--- config.mk ---
export PLATFORM = asap7
export DESIGN_NAME = i2c_slave_regs
export DESIGN_NICKNAME = d
export VERILOG_FILES = /design/src/rtl/i2c_pkg.sv /design/src/rtl/i2c_line_cond.sv /design/src/rtl/i2c_slave_regs.sv
export SDC_FILE = /design/constraint.sdc
export NUM_CORES = 1
export LEC_CHECK = 0
export BUFFER_PORTS_ARGS = -buffer_cell BUFx2_ASAP7_75t_R
export CORE_MARGIN = 1
export CORE_UTILIZATION = 55
export CORNER = BC
export DETAILED_ROUTE_END_ITERATION = 7
export PLACE_DENSITY = 0.79
export SYNTH_ARGS = -nofsm -noshare
export SYNTH_HDL_FRONTEND = slang
export SYNTH_SLANG_ARGS = --single-unit
--- constraint.sdc ---
# times in ps, capacitances in fF
create_clock -name clk_clk -period 225 [get_ports clk_clk]
set_input_delay 22.5 -clock clk_clk [delete_from_list [all_inputs] [get_ports clk_clk]]
set_output_delay 22.5 -clock clk_clk [all_outputs]
set_load 5 [all_outputs]
--- src/rtl/i2c_pkg.sv ---
// Shared types and constants for the I2C register-file target.
package i2c_pkg;

    localparam int   SYNC_STAGES = 2;
    localparam int   FILT_LEN    = 3;
    localparam logic ACK         = 1'b0;
    localparam logic NACK        = 1'b1;

    typedef logic [7:0] byte_t;

    typedef enum logic [2:0] {
        ST_IDLE     = 3'd0,
        ST_ADDR     = 3'd1,
        ST_ADDR_ACK = 3'd2,
        ST_WR_DATA  = 3'd3,
        ST_WR_ACK   = 3'd4,
        ST_RD_DATA  = 3'd5,
        ST_RD_ACK   = 3'd6
    } state_e;

    // Two-out-of-three vote used by the line glitch filter.
    function automatic logic maj3(input logic [2:0] s);
        return (s[0] & s[1]) | (s[0] & s[2]) | (s[1] & s[2]);
    endfunction

endpackage

--- src/rtl/i2c_line_cond.sv ---
// Synchronises and filters SCL/SDA, then decodes clock edges and START/STOP.
module i2c_line_cond
    import i2c_pkg::*;
(
    input  logic clk,
    input  logic rst_n,
    input  logic scl_in,
    input  logic sda_in,
    output logic sda_level,
    output logic scl_rise,
    output logic scl_fall,
    output logic start_det,
    output logic stop_det
);

    logic [SYNC_STAGES-1:0] scl_sync_r;
    logic [SYNC_STAGES-1:0] sda_sync_r;
    logic [FILT_LEN-2:0]    scl_hist_r;
    logic [FILT_LEN-2:0]    sda_hist_r;
    logic                   scl_filt_r;
    logic                   sda_filt_r;
    logic                   scl_prev_r;
    logic                   sda_prev_r;
    logic                   scl_sync_s;
    logic                   sda_sync_s;

    assign scl_sync_s = scl_sync_r[SYNC_STAGES-1];
    assign sda_sync_s = sda_sync_r[SYNC_STAGES-1];

    // Synchroniser, vote history and filtered/previous levels; idle bus reads high.
    always_ff @(posedge clk or negedge rst_n) begin
        if (!rst_n) begin
            scl_sync_r <= {SYNC_STAGES{1'b1}};
            sda_sync_r <= {SYNC_STAGES{1'b1}};
            scl_hist_r <= {(FILT_LEN-1){1'b1}};
            sda_hist_r <= {(FILT_LEN-1){1'b1}};
            scl_filt_r <= 1'b1;
            sda_filt_r <= 1'b1;
            scl_prev_r <= 1'b1;
            sda_prev_r <= 1'b1;
        end else begin
            scl_sync_r <= {scl_sync_r[SYNC_STAGES-2:0], scl_in};
            sda_sync_r <= {sda_sync_r[SYNC_STAGES-2:0], sda_in};
            scl_hist_r <= {scl_hist_r[FILT_LEN-3:0], scl_sync_s};
            sda_hist_r <= {sda_hist_r[FILT_LEN-3:0], sda_sync_s};
            scl_filt_r <= maj3({scl_sync_s, scl_hist_r});
            sda_filt_r <= maj3({sda_sync_s, sda_hist_r});
            scl_prev_r <= scl_filt_r;
            sda_prev_r <= sda_filt_r;
        end
    end

    // SDA edges only count as bus conditions while SCL stays high across them.
    always_comb begin
        sda_level = sda_filt_r;
        scl_rise  = scl_filt_r & ~scl_prev_r;
        scl_fall  = ~scl_filt_r & scl_prev_r;
        start_det = scl_filt_r & scl_prev_r & sda_prev_r & ~sda_filt_r;
        stop_det  = scl_filt_r & scl_prev_r & ~sda_prev_r & sda_filt_r;
    end

endmodule

--- src/rtl/i2c_slave_regs.sv ---
// I2C target exposing NREGS byte registers with an auto-incrementing pointer.
module i2c_slave_regs
    import i2c_pkg::*;
#(
    parameter logic [6:0] SLAVE_ADDR = 7'h42,
    parameter int         NREGS      = 4,
    parameter int         PTR_W      = 2
) (
    input  logic               clk_clk,
    input  logic               reset_reset_n,
    input  logic               scl_in,
    input  logic               sda_in,
    output logic               scl_oe,
    output logic               sda_oe,
    output logic [NREGS*8-1:0] regs_out,
    output logic               wr_strobe,
    output logic [PTR_W-1:0]   wr_index,
    output logic               busy
);

    logic [1:0]       rst_sync_r;
    logic             rst_n_s;
    logic             sda_lvl_s;
    logic             scl_rise_s;
    logic             scl_fall_s;
    logic             start_det_s;
    logic             stop_det_s;

    state_e           state_r;
    logic [3:0]       bit_cnt_r;
    byte_t            shift_r;
    logic [PTR_W-1:0] ptr_r;
    byte_t            regs_r [NREGS];
    logic             sda_oe_r;
    logic             wr_strobe_r;
    logic [PTR_W-1:0] wr_index_r;
    logic             busy_r;
    logic             ack_on_r;
    logic             first_byte_r;
    logic             rw_r;

    byte_t            rx_byte_s;
    logic             last_bit_s;
    logic [PTR_W-1:0] ptr_inc_s;
    byte_t            rd_byte_s;
    byte_t            rd_next_s;

    // Reset asserts immediately but releases in step with clk_clk.
    always_ff @(posedge clk_clk or negedge reset_reset_n) begin
        if (!reset_reset_n) begin
            rst_sync_r <= 2'b00;
        end else begin
            rst_sync_r <= {rst_sync_r[0], 1'b1};
        end
    end
    assign rst_n_s = rst_sync_r[1];

    i2c_line_cond u_line_cond (
        .clk       (clk_clk),
        .rst_n     (rst_n_s),
        .scl_in    (scl_in),
        .sda_in    (sda_in),
        .sda_level (sda_lvl_s),
        .scl_rise  (scl_rise_s),
        .scl_fall  (scl_fall_s),
        .start_det (start_det_s),
        .stop_det  (stop_det_s)
    );

    // Byte assembly and pointer arithmetic shared by the FSM.
    always_comb begin
        rx_byte_s  = {shift_r[6:0], sda_lvl_s};
        last_bit_s = (bit_cnt_r == 4'd7);
        ptr_inc_s  = ptr_r + PTR_W'(1);
        rd_byte_s  = regs_r[ptr_r];
        rd_next_s  = regs_r[ptr_inc_s];
    end

    // Protocol FSM; bus conditions override any bit event in the same cycle.
    always_ff @(posedge clk_clk or negedge rst_n_s) begin
        if (!rst_n_s) begin
            state_r      <= ST_IDLE;
            bit_cnt_r    <= 4'd0;
            shift_r      <= 8'h00;
            ptr_r        <= '0;
            sda_oe_r     <= 1'b0;
            wr_strobe_r  <= 1'b0;
            wr_index_r   <= '0;
            busy_r       <= 1'b0;
            ack_on_r     <= 1'b0;
            first_byte_r <= 1'b0;
            rw_r         <= 1'b0;
            for (int k = 0; k < NREGS; k++) begin
                regs_r[k] <= 8'h00;
            end
        end else begin
            wr_strobe_r <= 1'b0;
            if (stop_det_s) begin
                state_r   <= ST_IDLE;
                sda_oe_r  <= 1'b0;
                busy_r    <= 1'b0;
                bit_cnt_r <= 4'd0;
                ack_on_r  <= 1'b0;
            end else if (start_det_s) begin
                state_r   <= ST_ADDR;
                sda_oe_r  <= 1'b0;
                bit_cnt_r <= 4'd0;
                ack_on_r  <= 1'b0;
            end else begin
                case (state_r)
                    ST_IDLE: begin
                        sda_oe_r <= 1'b0;
                        busy_r   <= 1'b0;
                    end
                    ST_ADDR: begin
                        if (scl_rise_s) begin
                            shift_r   <= rx_byte_s;
                            bit_cnt_r <= bit_cnt_r + 4'd1;
                            if (last_bit_s) begin
                                bit_cnt_r <= 4'd0;
                                if (rx_byte_s[7:1] == SLAVE_ADDR) begin
                                    state_r      <= ST_ADDR_ACK;
                                    rw_r         <= rx_byte_s[0];
                                    busy_r       <= 1'b1;
                                    first_byte_r <= 1'b1;
                                    ack_on_r     <= 1'b0;
                                end else begin
                                    state_r <= ST_IDLE;
                                    busy_r  <= 1'b0;
                                end
                            end
                        end
                    end
                    ST_ADDR_ACK: begin
                        // First fall drives the ACK, second fall ends the ACK bit.
                        if (scl_fall_s) begin
                            if (!ack_on_r) begin
                                sda_oe_r <= ~ACK;
                                ack_on_r <= 1'b1;
                            end else begin
                                ack_on_r  <= 1'b0;
                                bit_cnt_r <= 4'd0;
                                if (rw_r) begin
                                    state_r  <= ST_RD_DATA;
                                    sda_oe_r <= ~rd_byte_s[7];
                                    shift_r  <= {rd_byte_s[6:0], 1'b0};
                                end else begin
                                    state_r  <= ST_WR_DATA;
                                    sda_oe_r <= 1'b0;
                                end
                            end
                        end
                    end
                    ST_WR_DATA: begin
                        if (scl_rise_s) begin
                            shift_r   <= rx_byte_s;
                            bit_cnt_r <= bit_cnt_r + 4'd1;
                            if (last_bit_s) begin
                                bit_cnt_r <= 4'd0;
                                state_r   <= ST_WR_ACK;
                                ack_on_r  <= 1'b0;
                                if (first_byte_r) begin
                                    ptr_r        <= rx_byte_s[PTR_W-1:0];
                                    first_byte_r <= 1'b0;
                                end else begin
                                    regs_r[ptr_r] <= rx_byte_s;
                                    wr_strobe_r   <= 1'b1;
                                    wr_index_r    <= ptr_r;
                                    ptr_r         <= ptr_inc_s;
                                end
                            end
                        end
                    end
                    ST_WR_ACK: begin
                        if (scl_fall_s) begin
                            if (!ack_on_r) begin
                                sda_oe_r <= ~ACK;
                                ack_on_r <= 1'b1;
                            end else begin
                                sda_oe_r  <= 1'b0;
                                ack_on_r  <= 1'b0;
                                bit_cnt_r <= 4'd0;
                                state_r   <= ST_WR_DATA;
                            end
                        end
                    end
                    ST_RD_DATA: begin
                        if (scl_fall_s) begin
                            if (bit_cnt_r == 4'd8) begin
                                sda_oe_r  <= 1'b0;
                                bit_cnt_r <= 4'd0;
                                state_r   <= ST_RD_ACK;
                            end else begin
                                sda_oe_r <= ~shift_r[7];
                                shift_r  <= {shift_r[6:0], 1'b0};
                            end
                        end else if (scl_rise_s) begin
                            bit_cnt_r <= bit_cnt_r + 4'd1;
                        end
                    end
                    ST_RD_ACK: begin
                        // Next byte is staged here and its MSB goes out on the coming fall.
                        if (scl_rise_s) begin
                            if (sda_lvl_s == NACK) begin
                                state_r <= ST_IDLE;
                                busy_r  <= 1'b0;
                            end else begin
                                ptr_r     <= ptr_inc_s;
                                shift_r   <= rd_next_s;
                                bit_cnt_r <= 4'd0;
                                state_r   <= ST_RD_DATA;
                            end
                        end
                    end
                    default: begin
                        state_r  <= ST_IDLE;
                        sda_oe_r <= 1'b0;
                        busy_r   <= 1'b0;
                    end
                endcase
            end
        end
    end

    for (genvar k = 0; k < NREGS; k++) begin : g_regs
        assign regs_out[8*k +: 8] = regs_r[k];
    end

    assign scl_oe    = 1'b0;
    assign sda_oe    = sda_oe_r;
    assign wr_strobe = wr_strobe_r;
    assign wr_index  = wr_index_r;
    assign busy      = busy_r;

endmodule

# Yosys cells after proc, flatten, opt, wreduce, memory -nomap -nowiden
# Cells that the tools add are included.
op_classes:
  add_sub_neg: 2
  magnitude_cmp: 3
  eq_ne: 48
  n_mux: 89
  bitwise_logic: 28
  n_reduce_logical: 21
ops:
  columns: ["operator", "n"]
  rows:
  - ["8-bit two-way mux", 13]
  - ["4-bit != test (second input constant)", 13]
  - ["3-bit two-way mux", 15]
  - ["4-bit two-way mux", 11]
  - ["8-bit binary-select mux with 2-bit select", 2]
  - ["32-bit bitwise mux", 1]
  - ["1-bit two-way mux", 32]
  - ["8-bit one-hot mux with 4 select lines", 1]
  - ["2-bit != test (second input constant)", 12]
  - ["3-bit one-hot mux with 7 select lines", 1]
  - ["6-bit AND reduction", 3]
  - ["8-bit demux with 2-bit select", 1]
  - ["4-bit one-hot mux with 4 select lines", 1]
  - ["8-bit AND reduction", 2]
  - ["7-bit AND reduction", 2]
  - ["1-bit bitwise AND", 13]
  - ["2-bit two-way mux", 6]
  - ["3-bit != test (second input constant)", 4]
  - ["4-bit by 1-bit != test with 1-bit output (second input constant)", 3]
  - ["12-bit AND reduction", 1]
  - ["11-bit AND reduction", 1]
  - ["5-bit != test (second input constant)", 2]
  - ["3-bit == test (second input constant)", 3]
  - ["1-bit inverter", 9]
  - ["other kinds (28)", 39]
word_totals:
  reg_bits: 71
  inputBits: 4
  output_inout_bits: 38

# Depth between registers and ports, before layout
# Gate-level depths: netlist of the first run.
logic_depth:
  depth_word: 11
  mapped_depth: 9
  mapped_depth_nobuf: 6

# Cells and area by module
# Synthesis of the first run repeated with hierarchy kept, for this count alone.
hier_totals:
  hier_cells: 498
  hier_area_um2: 64.881
modules_own_cells:
  columns: ["module", "n_inst", "cells_per_inst", "area_each_um2", "seq_area_each_um2"]
  rows:
  - ["i2c_slave_regs", 1, 467, 59.049, 22.366]
  - ["i2c_line_cond", 1, 31, 5.832, 4.549]

# Worst setup path after synthesis of the first run
# OpenSTA, ideal clock, no wires.
synth_timing:
  path_kind: "register to register"
  startpoint: "reg state_r[0]"
  endpoint: "reg regs_r (netlist bit regs_out[14])"
  t_arrival_ps: 204.5
  t_required_ps: 210.3
  slack_ps: 5.9
  stages_incl_launch_ff: 8
  synth_period_minus_slack_ps: 219.1
  path_cell_list: "DFFASRHQNx1 -> INVx1 -> AND4x1 -> NAND2x1 -> OR3x1 -> BUFx3 -> NAND2x1 -> OA21x2"
synth_between:
  elab_chain_len: 2
synth_lines:
  columns: ["item", "line", "rtl"]
  rows:
  - ["start, declared", "i2c_slave_regs.sv:29", "state_e state_r;"]
  - ["start signal, assigned", "i2c_slave_regs.sv:82", "state_r <= ST_IDLE;"]
  - ["start signal, assigned", "i2c_slave_regs.sv:99", "state_r <= ST_IDLE;"]
  - ["start signal, assigned", "i2c_slave_regs.sv:105", "state_r <= ST_ADDR;"]
  - ["3-bit by 2-bit == test with 1-bit output", "i2c_slave_regs.sv:110", "case (state_r)"]
  - ["6-bit AND reduction (no source line)", null, null]
  - ["end signal, assigned by index", "i2c_slave_regs.sv:166", "regs_r[ptr_r] <= rx_byte_s;"]
  - ["end, declared", "i2c_slave_regs.sv:33", "byte_t regs_r [NREGS];"]
# Every way passes these cells.
# A chain may end at the register's enable or synchronous reset.

# Worst setup path after layout of the first run
layout_timing:
  startpoint: "reg state_r[2]"
  endpoint: "reg bit_cnt_r[2]"
layout_between:
  elab_chain_len: 5
  word_cells_on_any_way: 20
  cone_classes: "eq/ne: 13; mux: 3; reduce/logical: 4"
layout_lines:
  columns: ["item", "line", "rtl"]
  rows:
  - ["3-bit by 2-bit == test with 1-bit output, or another cell as far along", "i2c_slave_regs.sv:110", null]
  - ["2-bit OR reduction (no source line)", null, null]
  - ["4-bit one-hot mux with 4 select lines", "i2c_slave_regs.sv:110", null]
  - ["4-bit two-way mux", "i2c_slave_regs.sv:104", "end else if (start_det_s) begin"]
  - ["4-bit two-way mux", "i2c_slave_regs.sv:98", "if (stop_det_s) begin"]
  - ["end signal, assigned", "i2c_slave_regs.sv:118", "bit_cnt_r <= bit_cnt_r + 4'd1;"]
  - ["end signal, assigned", "i2c_slave_regs.sv:157", "bit_cnt_r <= bit_cnt_r + 4'd1;"]
  - ["end signal, assigned", "i2c_slave_regs.sv:198", "bit_cnt_r <= bit_cnt_r + 4'd1;"]
  - ["end, declared", "i2c_slave_regs.sv:30", "logic [3:0] bit_cnt_r;"]
# Parallel ways exist; a longest one is shown, timed or not.

==> results.py, run 1 <==
metrics = {
    "critical_path": {
        "worst-path-max-fanout": 7,
        "required_ps": 258,
        "depth_of_the_most_critical_reg_to_reg_path": 7,
        "worst-r2r-setup-slack_ps": 6,
        "crit_arrival_ps": 253,
        "worstReg2RegStart": "state_r[2]$_DFFE_PN0P_",
        "crit_path_top_delay_cell": "DFFASRHQNx1_ASAP7_75t_R",
        "crit_family": "simple AND/OR/NAND/NOR gates",
        "critical-path-max-stage-delay_ps": 56,
        "worst_r2r_endpoint": "bit_cnt_r[2]$_DFFE_PN0P_",
        "timing.critical_path.cells": "BUFx3, OR2x2, AND3x2, AND2x2, OA33x2, OR5x1, OAI21x1",
        "path_class": "flip-flop to flip-flop",
        "critPathCaptureType": "flip-flop",
        "cp-start-kind": "flip-flop",
        "worst-path-buf-inv": 1,
    },
    "worst_hold_path": {
        "worstHoldPathType": "input port to flip-flop",
        "whs_path_depth": 4,
        "holdCritStartpoint": "scl_in",
        "holdPathEnd": "u_line_cond.scl_sync_r[0]$_DFF_PN1_",
    },
    "clock_tree": {
        "cts_inserted_buffers": 9,
        "cts_tree": "built",
        "cts.clk_slew.worst_paths_ps": 18,
        "cts_buffer_depth": 2,
        "clockRootBuffer": "BUFx4_ASAP7_75t_R",
        "insertion_delay_ps": 47,
        "clock_sink_count": 71,
        "cts_post_setup_buffers_inserted": 0,
        "ctsHtreeMaxLevel": 3,
    },
    "route": {
        "vias_per_cell": 7.23,
        "number_of_iterations_in_the_first_detailed_routing_pass": 4,
        "wl_m4_um": 185,
        "drt-wirelength-per-cell_um": 1.95,
        "drc_viols": 0,
        "drt_wl_total_um": 1430,
        "first_iter_violations": 143,
        "detail_route.wirelength.m2_um": 515,
        "m3RoutedLength_um": 697,
        "ant_nets": 0,
        "num_vias": 5302,
    },
    "sta": {
        "fin_ws_ps": 5.63,
        "worst_clock_skew_ps": 2.87,
        "period_needed_ps": 219,
        "timing_max_transition_violations_final": 0,
        "setup_viol_count_final": 0,
        "clock.fmax_mhz": 4560,
        "hold_violations": 0,
        "tns_ps": 0,
        "rsz0062_at_grt": "false",
        "worstMarginPinSlew_ps": 96.9,
        "max_slew_margin_pct": 69.7,
        "period_utilization_post_route_pct": 97.5,
    },
    "logic_synthesis": {
        "synth-seq-cells": 71,
        "postSynth.asyncResetShare_pct": 100,
        "post_synth_instance_area_um2": 68.0,
        "ys_top_cells_by_area": "DFFASRHQNx1_ASAP7_75t_R, NAND2x1_ASAP7_75t_R, OA21x2_ASAP7_75t_R",
        "synth_cell_type_count": 39,
        "synth_top_cell_by_area": "DFFASRHQNx1_ASAP7_75t_R",
        "synthDominantCellAreaShare_pct": 39.6,
        "synthesis.yosys.warnings": 1,
        "syn_avg_cell_area_um2": 0.133,
        "synth_sequential_area_ratio_pct": 39.6,
        "synth_ff_type": "DFFASRHQNx1_ASAP7_75t_R",
        "netlist_instances": 513,
    },
    "floorplanning": {
        "die_area_um2": 172,
        "floorplan.initialDensity_pct": 56.9,
        "ios": 42,
        "die_h_um": 13.1,
        "row_count": 40,
        "dieWidth_um": 13.1,
        "floorplan_core_area_um2": 120,
    },
    "final_layout": {
        "most-common-layout-cells": "TIEHIx1_ASAP7_75t_R, NAND2x1_ASAP7_75t_R, DFFASRHQNx1_ASAP7_75t_R, INVx1_ASAP7_75t_R, OA21x2_ASAP7_75t_R",
        "synthToLayoutAreaGrowth_pct": 16.8,
        "post_route_cells_drive_above_1_share_pct": 35.7,
        "finish.utilization_pct": 66.5,
        "final-instance-count-excl-fill": 733,
        "nNetsFinal": 652,
        "antenna_cells": 0,
        "layout_commonest_cell": "TIEHIx1_ASAP7_75t_R",
    },
    "run": {
        "maxCapViolCount": 0,
    },
    "global_routing": {
        "grt_pass1_wl_um": 2320,
        "global_route.overflow_total": 0,
        "pin_count_of_the_biggest_net_entering_global_routing": 37,
        "grt_overall_usage_pct": 10.2,
        "vias_in_the_first_global_route": 4664,
    },
    "pwr": {
        "power_frac_comb_pct": 60.3,
        "power_frac_seq_pct": 21.8,
        "p_switching_uw": 837,
        "power.share.clock_pct": 17.8,
        "internal_portion_of_total_power_uw": 1130,
        "power.switching_fraction_pct": 42.6,
        "leakage_uw": 0.0444,
        "cellPowerDensity_mw_per_mm2": 24700,
        "worst_ir_drop_vdd_mv": 12.1,
    },
    "placement": {
        "port_buffers": 40,
        "dp_hpwl_um": 1040,
        "gpl.final_weighted_congestion": 0.600,
        "place_inst": 707,
        "placement.setup.worst_slack_ps": 10.4,
    },
    "status": {
        "status": "finished, final reports clean",
    },
}
routing by layer:
layer / track usage [%] / vias to the layer above / share of wire [%]
M1: - / 1964 / -
M6: 0 / 0 / 0
M5: 2.54 / 0 / 2.3
M2: 24.5 / 2885 / 36
M3: 20.1 / 411 / 49
M7: 0 / - / 0
M4: 2.87 / 42 / 13
power by group through the flow:
stage | combinational (uW) | sequential (uW) | clock [uW]
floorplan | 1070 | 437 | 0
global placement | 1150 | 438 | 0
detailed placement | 1170 | 438 | 0
CTS | 1170 | 429 | 352
global route | 1230 | 432 | 369
finish | 1190 | 429 | 351
worst register-to-register path: stages, from the launching register on:
cell and delay (ps):
DFFASRHQNx1_ASAP7_75t_R 56, BUFx3_ASAP7_75t_R 25, OR2x2_ASAP7_75t_R 20, AND3x2_ASAP7_75t_R 18, AND2x2_ASAP7_75t_R 16, OA33x2_ASAP7_75t_R 31
OR5x1_ASAP7_75t_R 34, OAI21x1_ASAP7_75t_R 7
through the flow:
stage | total power (uW) | area (um^2) | hold WS (ps)
after floorplan | 1500 | 71.2 | 5.60
after global placement | 1590 | 76.9 | 15.8
after detailed placement | 1610 | 76.9 | 15.9
after CTS | 1960 | 79.4 | 6.59
after global routing | 2030 | 79.5 | 5.01
final | 1970 | 79.5 | 8.26
synth_stat cells (4+ instances only):
| master | number |
|---|---|
| BUFx2_ASAP7_75t_R | 21 |
| OA211x2_ASAP7_75t_R | 17 |
| OA222x2_ASAP7_75t_R | 7 |
| OA21x2_ASAP7_75t_R | 54 |
| AND2x2_ASAP7_75t_R | 30 |
| AO222x2_ASAP7_75t_R | 7 |
| AO32x1_ASAP7_75t_R | 6 |
| OR3x1_ASAP7_75t_R | 12 |
| OAI21x1_ASAP7_75t_R | 14 |
| NOR2x1_ASAP7_75t_R | 8 |
| AND4x1_ASAP7_75t_R | 5 |
| BUFx3_ASAP7_75t_R | 7 |
| AOI21x1_ASAP7_75t_R | 5 |
| OR4x1_ASAP7_75t_R | 4 |
| BUFx6f_ASAP7_75t_R | 5 |
| AND3x1_ASAP7_75t_R | 15 |
| DFFASRHQNx1_ASAP7_75t_R | 71 |
| INVx1_ASAP7_75t_R | 67 |
| AOI211x1_ASAP7_75t_R | 10 |
| AO21x1_ASAP7_75t_R | 49 |
| NAND2x1_ASAP7_75t_R | 71 |
repair_timing:
| action | 4_1_cts | 5_1_grt |
|---|---|---|
| resized for setup | 0 | 1 |
| hold buffers | 10 | 0 |
| endpoints found under the hold margin | 4 | 0 |
| endpoints found under the setup margin | 0 | 2 |
registers in the layout, indices dropped and copies added (netlist names), 2 cells and up:
register                count
u_line_cond.scl_hist_r      2
rst_sync_r                  2
bit_cnt_r                   4
ptr_r                       2
u_line_cond.sda_sync_r      2
u_line_cond.sda_hist_r      2
u_line_cond.scl_sync_r      2
wr_index                    2
regs_out                   32
state_r                     3
shift_r                     8
worst max-delay path by stage:
stage,cells past startpoint,from,to,slack (ps)
floorplan,7,state_r[0]$_DFFE_PN0P_,regs_out[14]$_DFFE_PN0P_,6
global placement,8,state_r[2]$_DFFE_PN0P_,shift_r[0]$_DFFE_PN0P_,13
detailed placement,8,state_r[2]$_DFFE_PN0P_,shift_r[0]$_DFFE_PN0P_,10
CTS,8,state_r[2]$_DFFE_PN0P_,shift_r[0]$_DFFE_PN0P_,6
global route,7,state_r[2]$_DFFE_PN0P_,bit_cnt_r[2]$_DFFE_PN0P_,0.03
finish,7,state_r[2]$_DFFE_PN0P_,bit_cnt_r[2]$_DFFE_PN0P_,6
area by class of cell:
type	count	area, um^2
Clock buffer	12	1.46
Clock inverter	4	0.321
Fill cell	685	40.1
Inverter	69	3.09
Multi-Input combinational cell	336	34.7
Sequential cell	71	26.9
Tap cell	80	2.33
Tie cell	73	3.19
Timing Repair Buffer	88	7.46
kinds of logic (layout without fill, tap and decap cells):
logic type	count (synthesis)	count (layout)	share of synthesized area (%)
AO/OA/AOI/OAI	177	177	29.4
AND/OR/NAND/NOR	155	155	20.8
buffers and inverters	104	173	9.30
flip-flops	71	71	39.6
adder cells (fa/ha/maj)	3	3	0.579
other	2	73	0.129
XOR/XNOR	1	1	0.257
No activity file was read; power rests on OpenSTA's default activity.
==> run 2: changes to the inputs <==
Clock period 225 ps to 180 ps, I/O delays scaled along.
==> run 2 against run 1 <==
Compared with the run above:
- the run now ends with setup timing unresolved
- combinational power increased by 50%
- clock power increased by 21%
- worst setup slack got worse by 40 ps
- die area unchanged
- hold slack got worse by 4.9 ps
- clock skew increased by 0.62 ps
- sequential share of layout area decreased by 3.0 points
- register-to-register slack got worse by 40 ps
- clock-buffer cell count unchanged
- flip-flop and latch count unchanged
- cell count increased by 9.3%
- via count increased by 7.0%
- critical path type unchanged
- largest cell class unchanged
- highest routed layer unchanged
==> results.py, run 2 (synthesis gave the netlist of run 1 again) <==
metrics = {
    "pwr": {
        "worst_ir_drop_vdd_mv": 15.9,
        "leakage_uw": 0.0543,
        "cellPowerDensity_mw_per_mm2": 31400,
    },
    "floorplanning": {
        "row_count": 40,
        "floorplan.initialDensity_pct": 56.9,
        "floorplan_core_area_um2": 120,
        "ios": 42,
        "die_h_um": 13.1,
        "dieWidth_um": 13.1,
        "die_area_um2": 172,
    },
    "sta": {
        "hold_violations": 0,
        "clock.fmax_mhz": 4670,
        "hold_ws_ps": 3.38,
        "period_utilization_post_route_pct": 119,
        "worstMarginPinSlew_ps": 78.5,
        "fin_ws_ps": -33.9,
        "period_needed_ps": 214,
        "setup_viol_count_final": 53,
        "worst_clock_skew_ps": 3.49,
        "rsz0062_at_grt": "true",
        "timing_max_transition_violations_final": 0,
        "max_slew_margin_pct": 75.5,
    },
    "clock_tree": {
        "cts_buffer_depth": 2,
        "insertion_delay_ps": 48,
        "ctsHtreeMaxLevel": 3,
        "clockRootBuffer": "BUFx4_ASAP7_75t_R",
        "cts_tree": "built",
        "cts.clk_slew.worst_paths_ps": 18,
        "clock_sink_count": 71,
        "cts_inserted_buffers": 9,
    },
    "placement": {
        "dp_hpwl_um": 1110,
        "gpl.final_weighted_congestion": 0.613,
        "port_buffers": 40,
        "placement.cell_area_um2": 82.1,
    },
    "critical_path": {
        "cp_common_cell": "BUFx6f_ASAP7_75t_R",
        "crit_path_top_delay_cell": "DFFASRHQNx1_ASAP7_75t_R",
        "crit_arrival_ps": 248,
        "path_class": "flip-flop to flip-flop",
        "worst-path-max-fanout": 8,
        "worst-path-buf-inv": 3,
        "cp-start-kind": "flip-flop",
        "crit_family": "compound AO/OA/AOI/OAI gates",
        "worst-r2r-setup-slack_ps": -34,
        "critPathCaptureType": "flip-flop",
        "required_ps": 214,
        "timing.critical_path.cells": "BUFx6f, BUFx6f, AND3x1, AO32x1, OR4x1, BUFx6f, AOI211x1, AO21x2",
        "critical-path-max-stage-delay_ps": 44,
    },
    "final_layout": {
        "seq_area_um2": 26.9,
        "area_of_the_multi_input_gates_um2": 36.2,
        "layout_commonest_cell": "BUFx3_ASAP7_75t_R",
        "num-fill-cells": 581,
        "nNetsFinal": 720,
        "largest_register_ffs": 32,
        "synthToLayoutAreaGrowth_pct": 28.4,
        "antenna_cells": 0,
        "post_route_cells_drive_above_1_share_pct": 44.4,
        "most-common-layout-cells": "BUFx3_ASAP7_75t_R, TIEHIx1_ASAP7_75t_R, DFFASRHQNx1_ASAP7_75t_R, NAND2x1_ASAP7_75t_R, INVx1_ASAP7_75t_R",
        "design_area_um2": 87.3,
    },
    "worst_hold_path": {
        "worstHoldPathType": "input port to flip-flop",
    },
    "global_routing": {
        "grt_overall_usage_pct": 11.3,
        "vias_in_the_first_global_route": 5147,
        "grt_pass1_wl_um": 2540,
        "pin_count_of_the_biggest_net_entering_global_routing": 48,
        "global_route.overflow_total": 0,
    },
    "route": {
        "drt-wirelength-per-cell_um": 1.99,
        "num_vias": 5673,
        "ant_nets": 0,
        "vias_per_cell": 7.08,
        "number_of_iterations_in_the_first_detailed_routing_pass": 4,
        "drt_wl_total_um": 1600,
        "first_iter_violations": 157,
        "drc_viols": 0,
    },
    "run": {
        "maxCapViolCount": 0,
    },
    "status": {
        "status": "complete, but fails checks",
        "failed_checks": "setup timing",
    },
}
-- run 2: final cells by class --
type | count | area share (%)
Clock buffer | 12 | 1.60
Clock inverter | 4 | 0.384
Inverter | 69 | 3.57
Multi-Input combinational cell | 339 | 41.4
Sequential cell | 71 | 30.8
Tap cell | 80 | 2.67
Tie cell | 73 | 3.66
Timing Repair Buffer | 153 | 15.9
-- run 2: timing repair --
item | in CTS | in global routing
endpoints found under the hold margin | 4 | 0
hold buffers | 10 | 0
pin swaps | 27 | 6
setup buffers | 12 | 1
endpoints found under the setup margin | 54 | 55
resized for setup | 27 | 3
cloned | 5 | 0
-- run 2: worst register-to-register path, delay by kind of cell (launching register included) --
| family | cells | stage delay, ps |
|---|---|---|
| buffers and inverters | 3 | 53 |
| AO/OA/AOI/OAI | 3 | 54 |
| flip-flops | 1 | 44 |
| AND/OR/NAND/NOR | 2 | 50 |
-- run 2: worst paths after layout --
check                      cells past startpoint                                  end                                 from
setup / recovery                               8               shift_r[7]$_DFFE_PN0P_               state_r[0]$_DFFE_PN0P_
hold / removal                                 4  u_line_cond.scl_sync_r[0]$_DFF_PN1_                               scl_in
setup reg to reg                               8               shift_r[7]$_DFFE_PN0P_               state_r[0]$_DFFE_PN0P_
hold reg to reg                                1  u_line_cond.sda_sync_r[1]$_DFF_PN1_  u_line_cond.sda_sync_r[0]$_DFF_PN1_
max in group asynchronous                      2             regs_out[18]$_DFFE_PN0P_              rst_sync_r[1]$_DFF_PN0_
min in group asynchronous                      5              rst_sync_r[1]$_DFF_PN0_                        reset_reset_n
-- run 2: stage by stage --
step | setup WS [ps] | instances | power (uW) | utilization (%) | setup TNS [ps]
final | -33.9 | 801 | 2740 | 73.0 | -1182
after CTS | -30.1 | 801 | 2710 | 73.0 | -1076
after detailed placement | -30.5 | 758 | 2210 | 68.7 | -1302
after global routing | -38.4 | 801 | 2820 | 73.0 | -1403
after floorplan | -36.4 | 584 | 1920 | - | -1183
after global placement | -28.4 | 758 | 2190 | 68.7 | -1224
-- run 2: where the power goes --
part	leakage (uW)	switching [uW]	internal [uW]	total, uW
clock network	0.00135	224	201	426
logic	0.0455	867	924	1790
registers	0.00745	44.9	480	525
-- run 2: metal layers --
| layer | part of all wire [%] | track usage [%] | wire (um) |
|---|---|---|---|
| M7 | 0 | 0 | 0 |
| M6 | 0 | 0 | 0 |
| M5 | 2.2 | 2.73 | 35 |
| M3 | 48 | 22.3 | 772 |
| M2 | 36 | 27.7 | 574 |
| M4 | 13 | 2.78 | 215 |
==> run 3: changes to the inputs <==
--- a/config.mk
+++ b/config.mk
@@ -13,2 +13,3 @@
 export PLACE_DENSITY = 0.79
+export SETUP_SLACK_MARGIN = 15.0
 export SYNTH_ARGS = -nofsm -noshare
==> constraint.sdc (replaced) <==
# times in ps, capacitances in fF
create_clock -name clk_clk -period 180 [get_ports clk_clk]
set_input_delay 36 -clock clk_clk [delete_from_list [all_inputs] [get_ports clk_clk]]
set_output_delay 36 -clock clk_clk [all_outputs]
set_load 5 [all_outputs]
==> run 3 against run 2 <==
Compared with the run above:
- the flow still finishes with violations (setup timing)
- largest cell class unchanged
- hold slack improved by 5.9 ps
- combinational power barely moved
- register-to-register slack barely moved
- clock-buffer cell count shrank 1
- non-clock buffer count rose by 49
- utilization grew 5.1 points
- maximum frequency down 0.67%
- cell area is 7.0% higher
- via count rose by 6.2%
==> results.py, run 3 (synthesis gave the netlist of run 1 again) <==
metrics = {
    "floorplanning": {
        "die_h_um": 13.1,
        "floorplan_core_area_um2": 120,
        "row_count": 40,
        "dieWidth_um": 13.1,
        "die_area_um2": 172,
        "floorplan.initialDensity_pct": 56.9,
        "ios": 42,
    },
    "critical_path": {
        "worst-path-max-fanout": 8,
        "worst_r2r_endpoint": "regs_out[13]$_DFFE_PN0P_",
        "critPathCaptureType": "flip-flop",
        "critical-path-max-stage-delay_ps": 54,
        "worstReg2RegStart": "state_r[1]$_DFFE_PN0P_",
        "timing.critical_path.cells": "INVx2, AND4x1, NAND2x2, OR3x2, BUFx6f, NAND2x1, OA21x2",
        "crit_path_top_delay_cell": "DFFASRHQNx1_ASAP7_75t_R",
        "cp-start-kind": "flip-flop",
        "required_ps": 214,
        "crit_arrival_ps": 250,
        "worst-r2r-setup-slack_ps": -35,
        "path_class": "flip-flop to flip-flop",
        "depth_of_the_most_critical_reg_to_reg_path": 7,
    },
    "pwr": {
        "worst_ir_drop_vdd_mv": 18.3,
        "leakage_uw": 0.0650,
        "cellPowerDensity_mw_per_mm2": 29700,
        "fin_total_pwr_uw": 2770,
    },
    "route": {
        "drt_wl_total_um": 1770,
        "drt-wirelength-per-cell_um": 2.09,
        "vias_per_cell": 7.09,
        "first_iter_violations": 126,
        "drc_viols": 0,
        "ant_nets": 0,
        "num_vias": 6022,
        "number_of_iterations_in_the_first_detailed_routing_pass": 4,
    },
    "sta": {
        "period_utilization_post_route_pct": 120,
        "fin_ws_ps": -35.4,
        "worst_clock_skew_ps": 3.54,
        "hold_violations": 0,
        "clock.fmax_mhz": 4640,
        "period_needed_ps": 215,
        "rsz0062_at_grt": "true",
        "timing_max_transition_violations_final": 0,
        "setup_viol_count_final": 56,
        "worstMarginPinSlew_ps": 105,
        "max_slew_margin_pct": 67.3,
    },
    "final_layout": {
        "post_route_cells_drive_above_1_share_pct": 50.2,
        "most-common-layout-cells": "BUFx3_ASAP7_75t_R, TIEHIx1_ASAP7_75t_R, DFFASRHQNx1_ASAP7_75t_R, NAND2x1_ASAP7_75t_R, INVx1_ASAP7_75t_R",
        "layout_commonest_cell": "BUFx3_ASAP7_75t_R",
        "design_area_um2": 93.4,
        "antenna_cells": 0,
        "final-instance-count-excl-fill": 849,
        "nNetsFinal": 768,
        "synthToLayoutAreaGrowth_pct": 37.3,
        "largest_register_ffs": 32,
    },
    "placement": {
        "place_inst": 749,
        "port_buffers": 40,
        "placement.cell_area_um2": 81.5,
        "dp_hpwl_um": 1140,
        "placement.setup.worst_slack_ps": -31.0,
        "gpl.final_weighted_congestion": 0.598,
    },
    "clock_tree": {
        "clock_sink_count": 71,
        "ctsHtreeMaxLevel": 3,
        "cts_tree": "built",
        "cts_buffer_depth": 2,
        "cts.clk_slew.worst_paths_ps": 19,
        "cts_inserted_buffers": 9,
        "insertion_delay_ps": 48,
        "clockRootBuffer": "BUFx4_ASAP7_75t_R",
    },
    "worst_hold_path": {
        "holdPathEnd": "u_line_cond.scl_sync_r[0]$_DFF_PN1_",
        "worstHoldPathType": "input port to flip-flop",
        "holdCritStartpoint": "scl_in",
        "whs_path_depth": 3,
    },
    "run": {
        "maxCapViolCount": 0,
    },
    "status": {
        "status": "complete, but fails checks",
        "failed_checks": "setup timing",
    },
    "global_routing": {
        "grt_overall_usage_pct": 12.0,
        "pin_count_of_the_biggest_net_entering_global_routing": 36,
        "vias_in_the_first_global_route": 5437,
        "global_route.overflow_total": 0,
        "grt_pass1_wl_um": 2700,
    },
}
## run 3: worst max-delay path: cells and delay by family (launching register included)
kind	cells	cell delay, ps
flops	1	54
compound gates	1	16
simple gates	4	84
buf+inv	2	39
## run 3: power by group
part | internal (uW) | total, uW | switching [uW] | leakage (uW)
registers | 479 | 535 | 55.2 | 0.00745
clock network | 200 | 440 | 240 | 0.00141
logic | 928 | 1800 | 871 | 0.0561
## run 3: worst max path at each step
stage | from | to | slack, ps | depth (start not counted)
floorplan | bit_cnt_r[1]$_DFFE_PN0P_ | regs_out[17]$_DFFE_PN0P_ | -36 | 7
global placement | state_r[0]$_DFFE_PN0P_ | shift_r[3]$_DFFE_PN0P_ | -28 | 7
detailed placement | state_r[0]$_DFFE_PN0P_ | bit_cnt_r[2]$_DFFE_PN0P_ | -31 | 6
CTS | state_r[0]$_DFFE_PN0P_ | shift_r[4]$_DFFE_PN0P_ | -32 | 7
global route | state_r[0]$_DFFE_PN0P_ | shift_r[4]$_DFFE_PN0P_ | -40 | 7
finish | state_r[1]$_DFFE_PN0P_ | regs_out[13]$_DFFE_PN0P_ | -35 | 7
## run 3: final cells by class
class / count / area (um^2)
repair buffers: 202 / 19.4
inverters: 69 / 3.24
flip-flops and latches: 71 / 26.9
well taps: 80 / 2.33
tie cells: 73 / 3.19
clock inverters: 5 / 0.452
fillers: 547 / 26.1
multi-input cells: 338 / 36.5
clock buffers: 11 / 1.33
## run 3: per-stage QoR
stage                     util [%]  hold slack [ps]  TNS (ps)
after CTS                     75.3             7.24     -1108
after detailed placement      68.1             29.4     -1273
after floorplan                  -             19.1     -1184
after global placement        68.1             29.2     -1146
after global routing          78.1             6.24     -1611
final                         78.1             9.25     -1386
## run 3: routing by layer
layer  track usage (%)  routed length, um  up-vias
M1                   -                  -     2200
M2                27.9                570     3291
M3                24.5                892      489
M4                2.85                266       42
M5                3.42                 42        0
M6                   0                  0        0
M7                   0                  0        -
## run 3: what timing repair did
item | 4_1_cts | 5_1_grt
setup endpoints to repair | 89 | 88
endpoints found under the hold margin | 4 | 0
hold buffers | 7 | 0
pin swaps | 25 | 24
setup buffers | 51 | 20
resized for setup | 47 | 43
gates cloned | 4 | 2
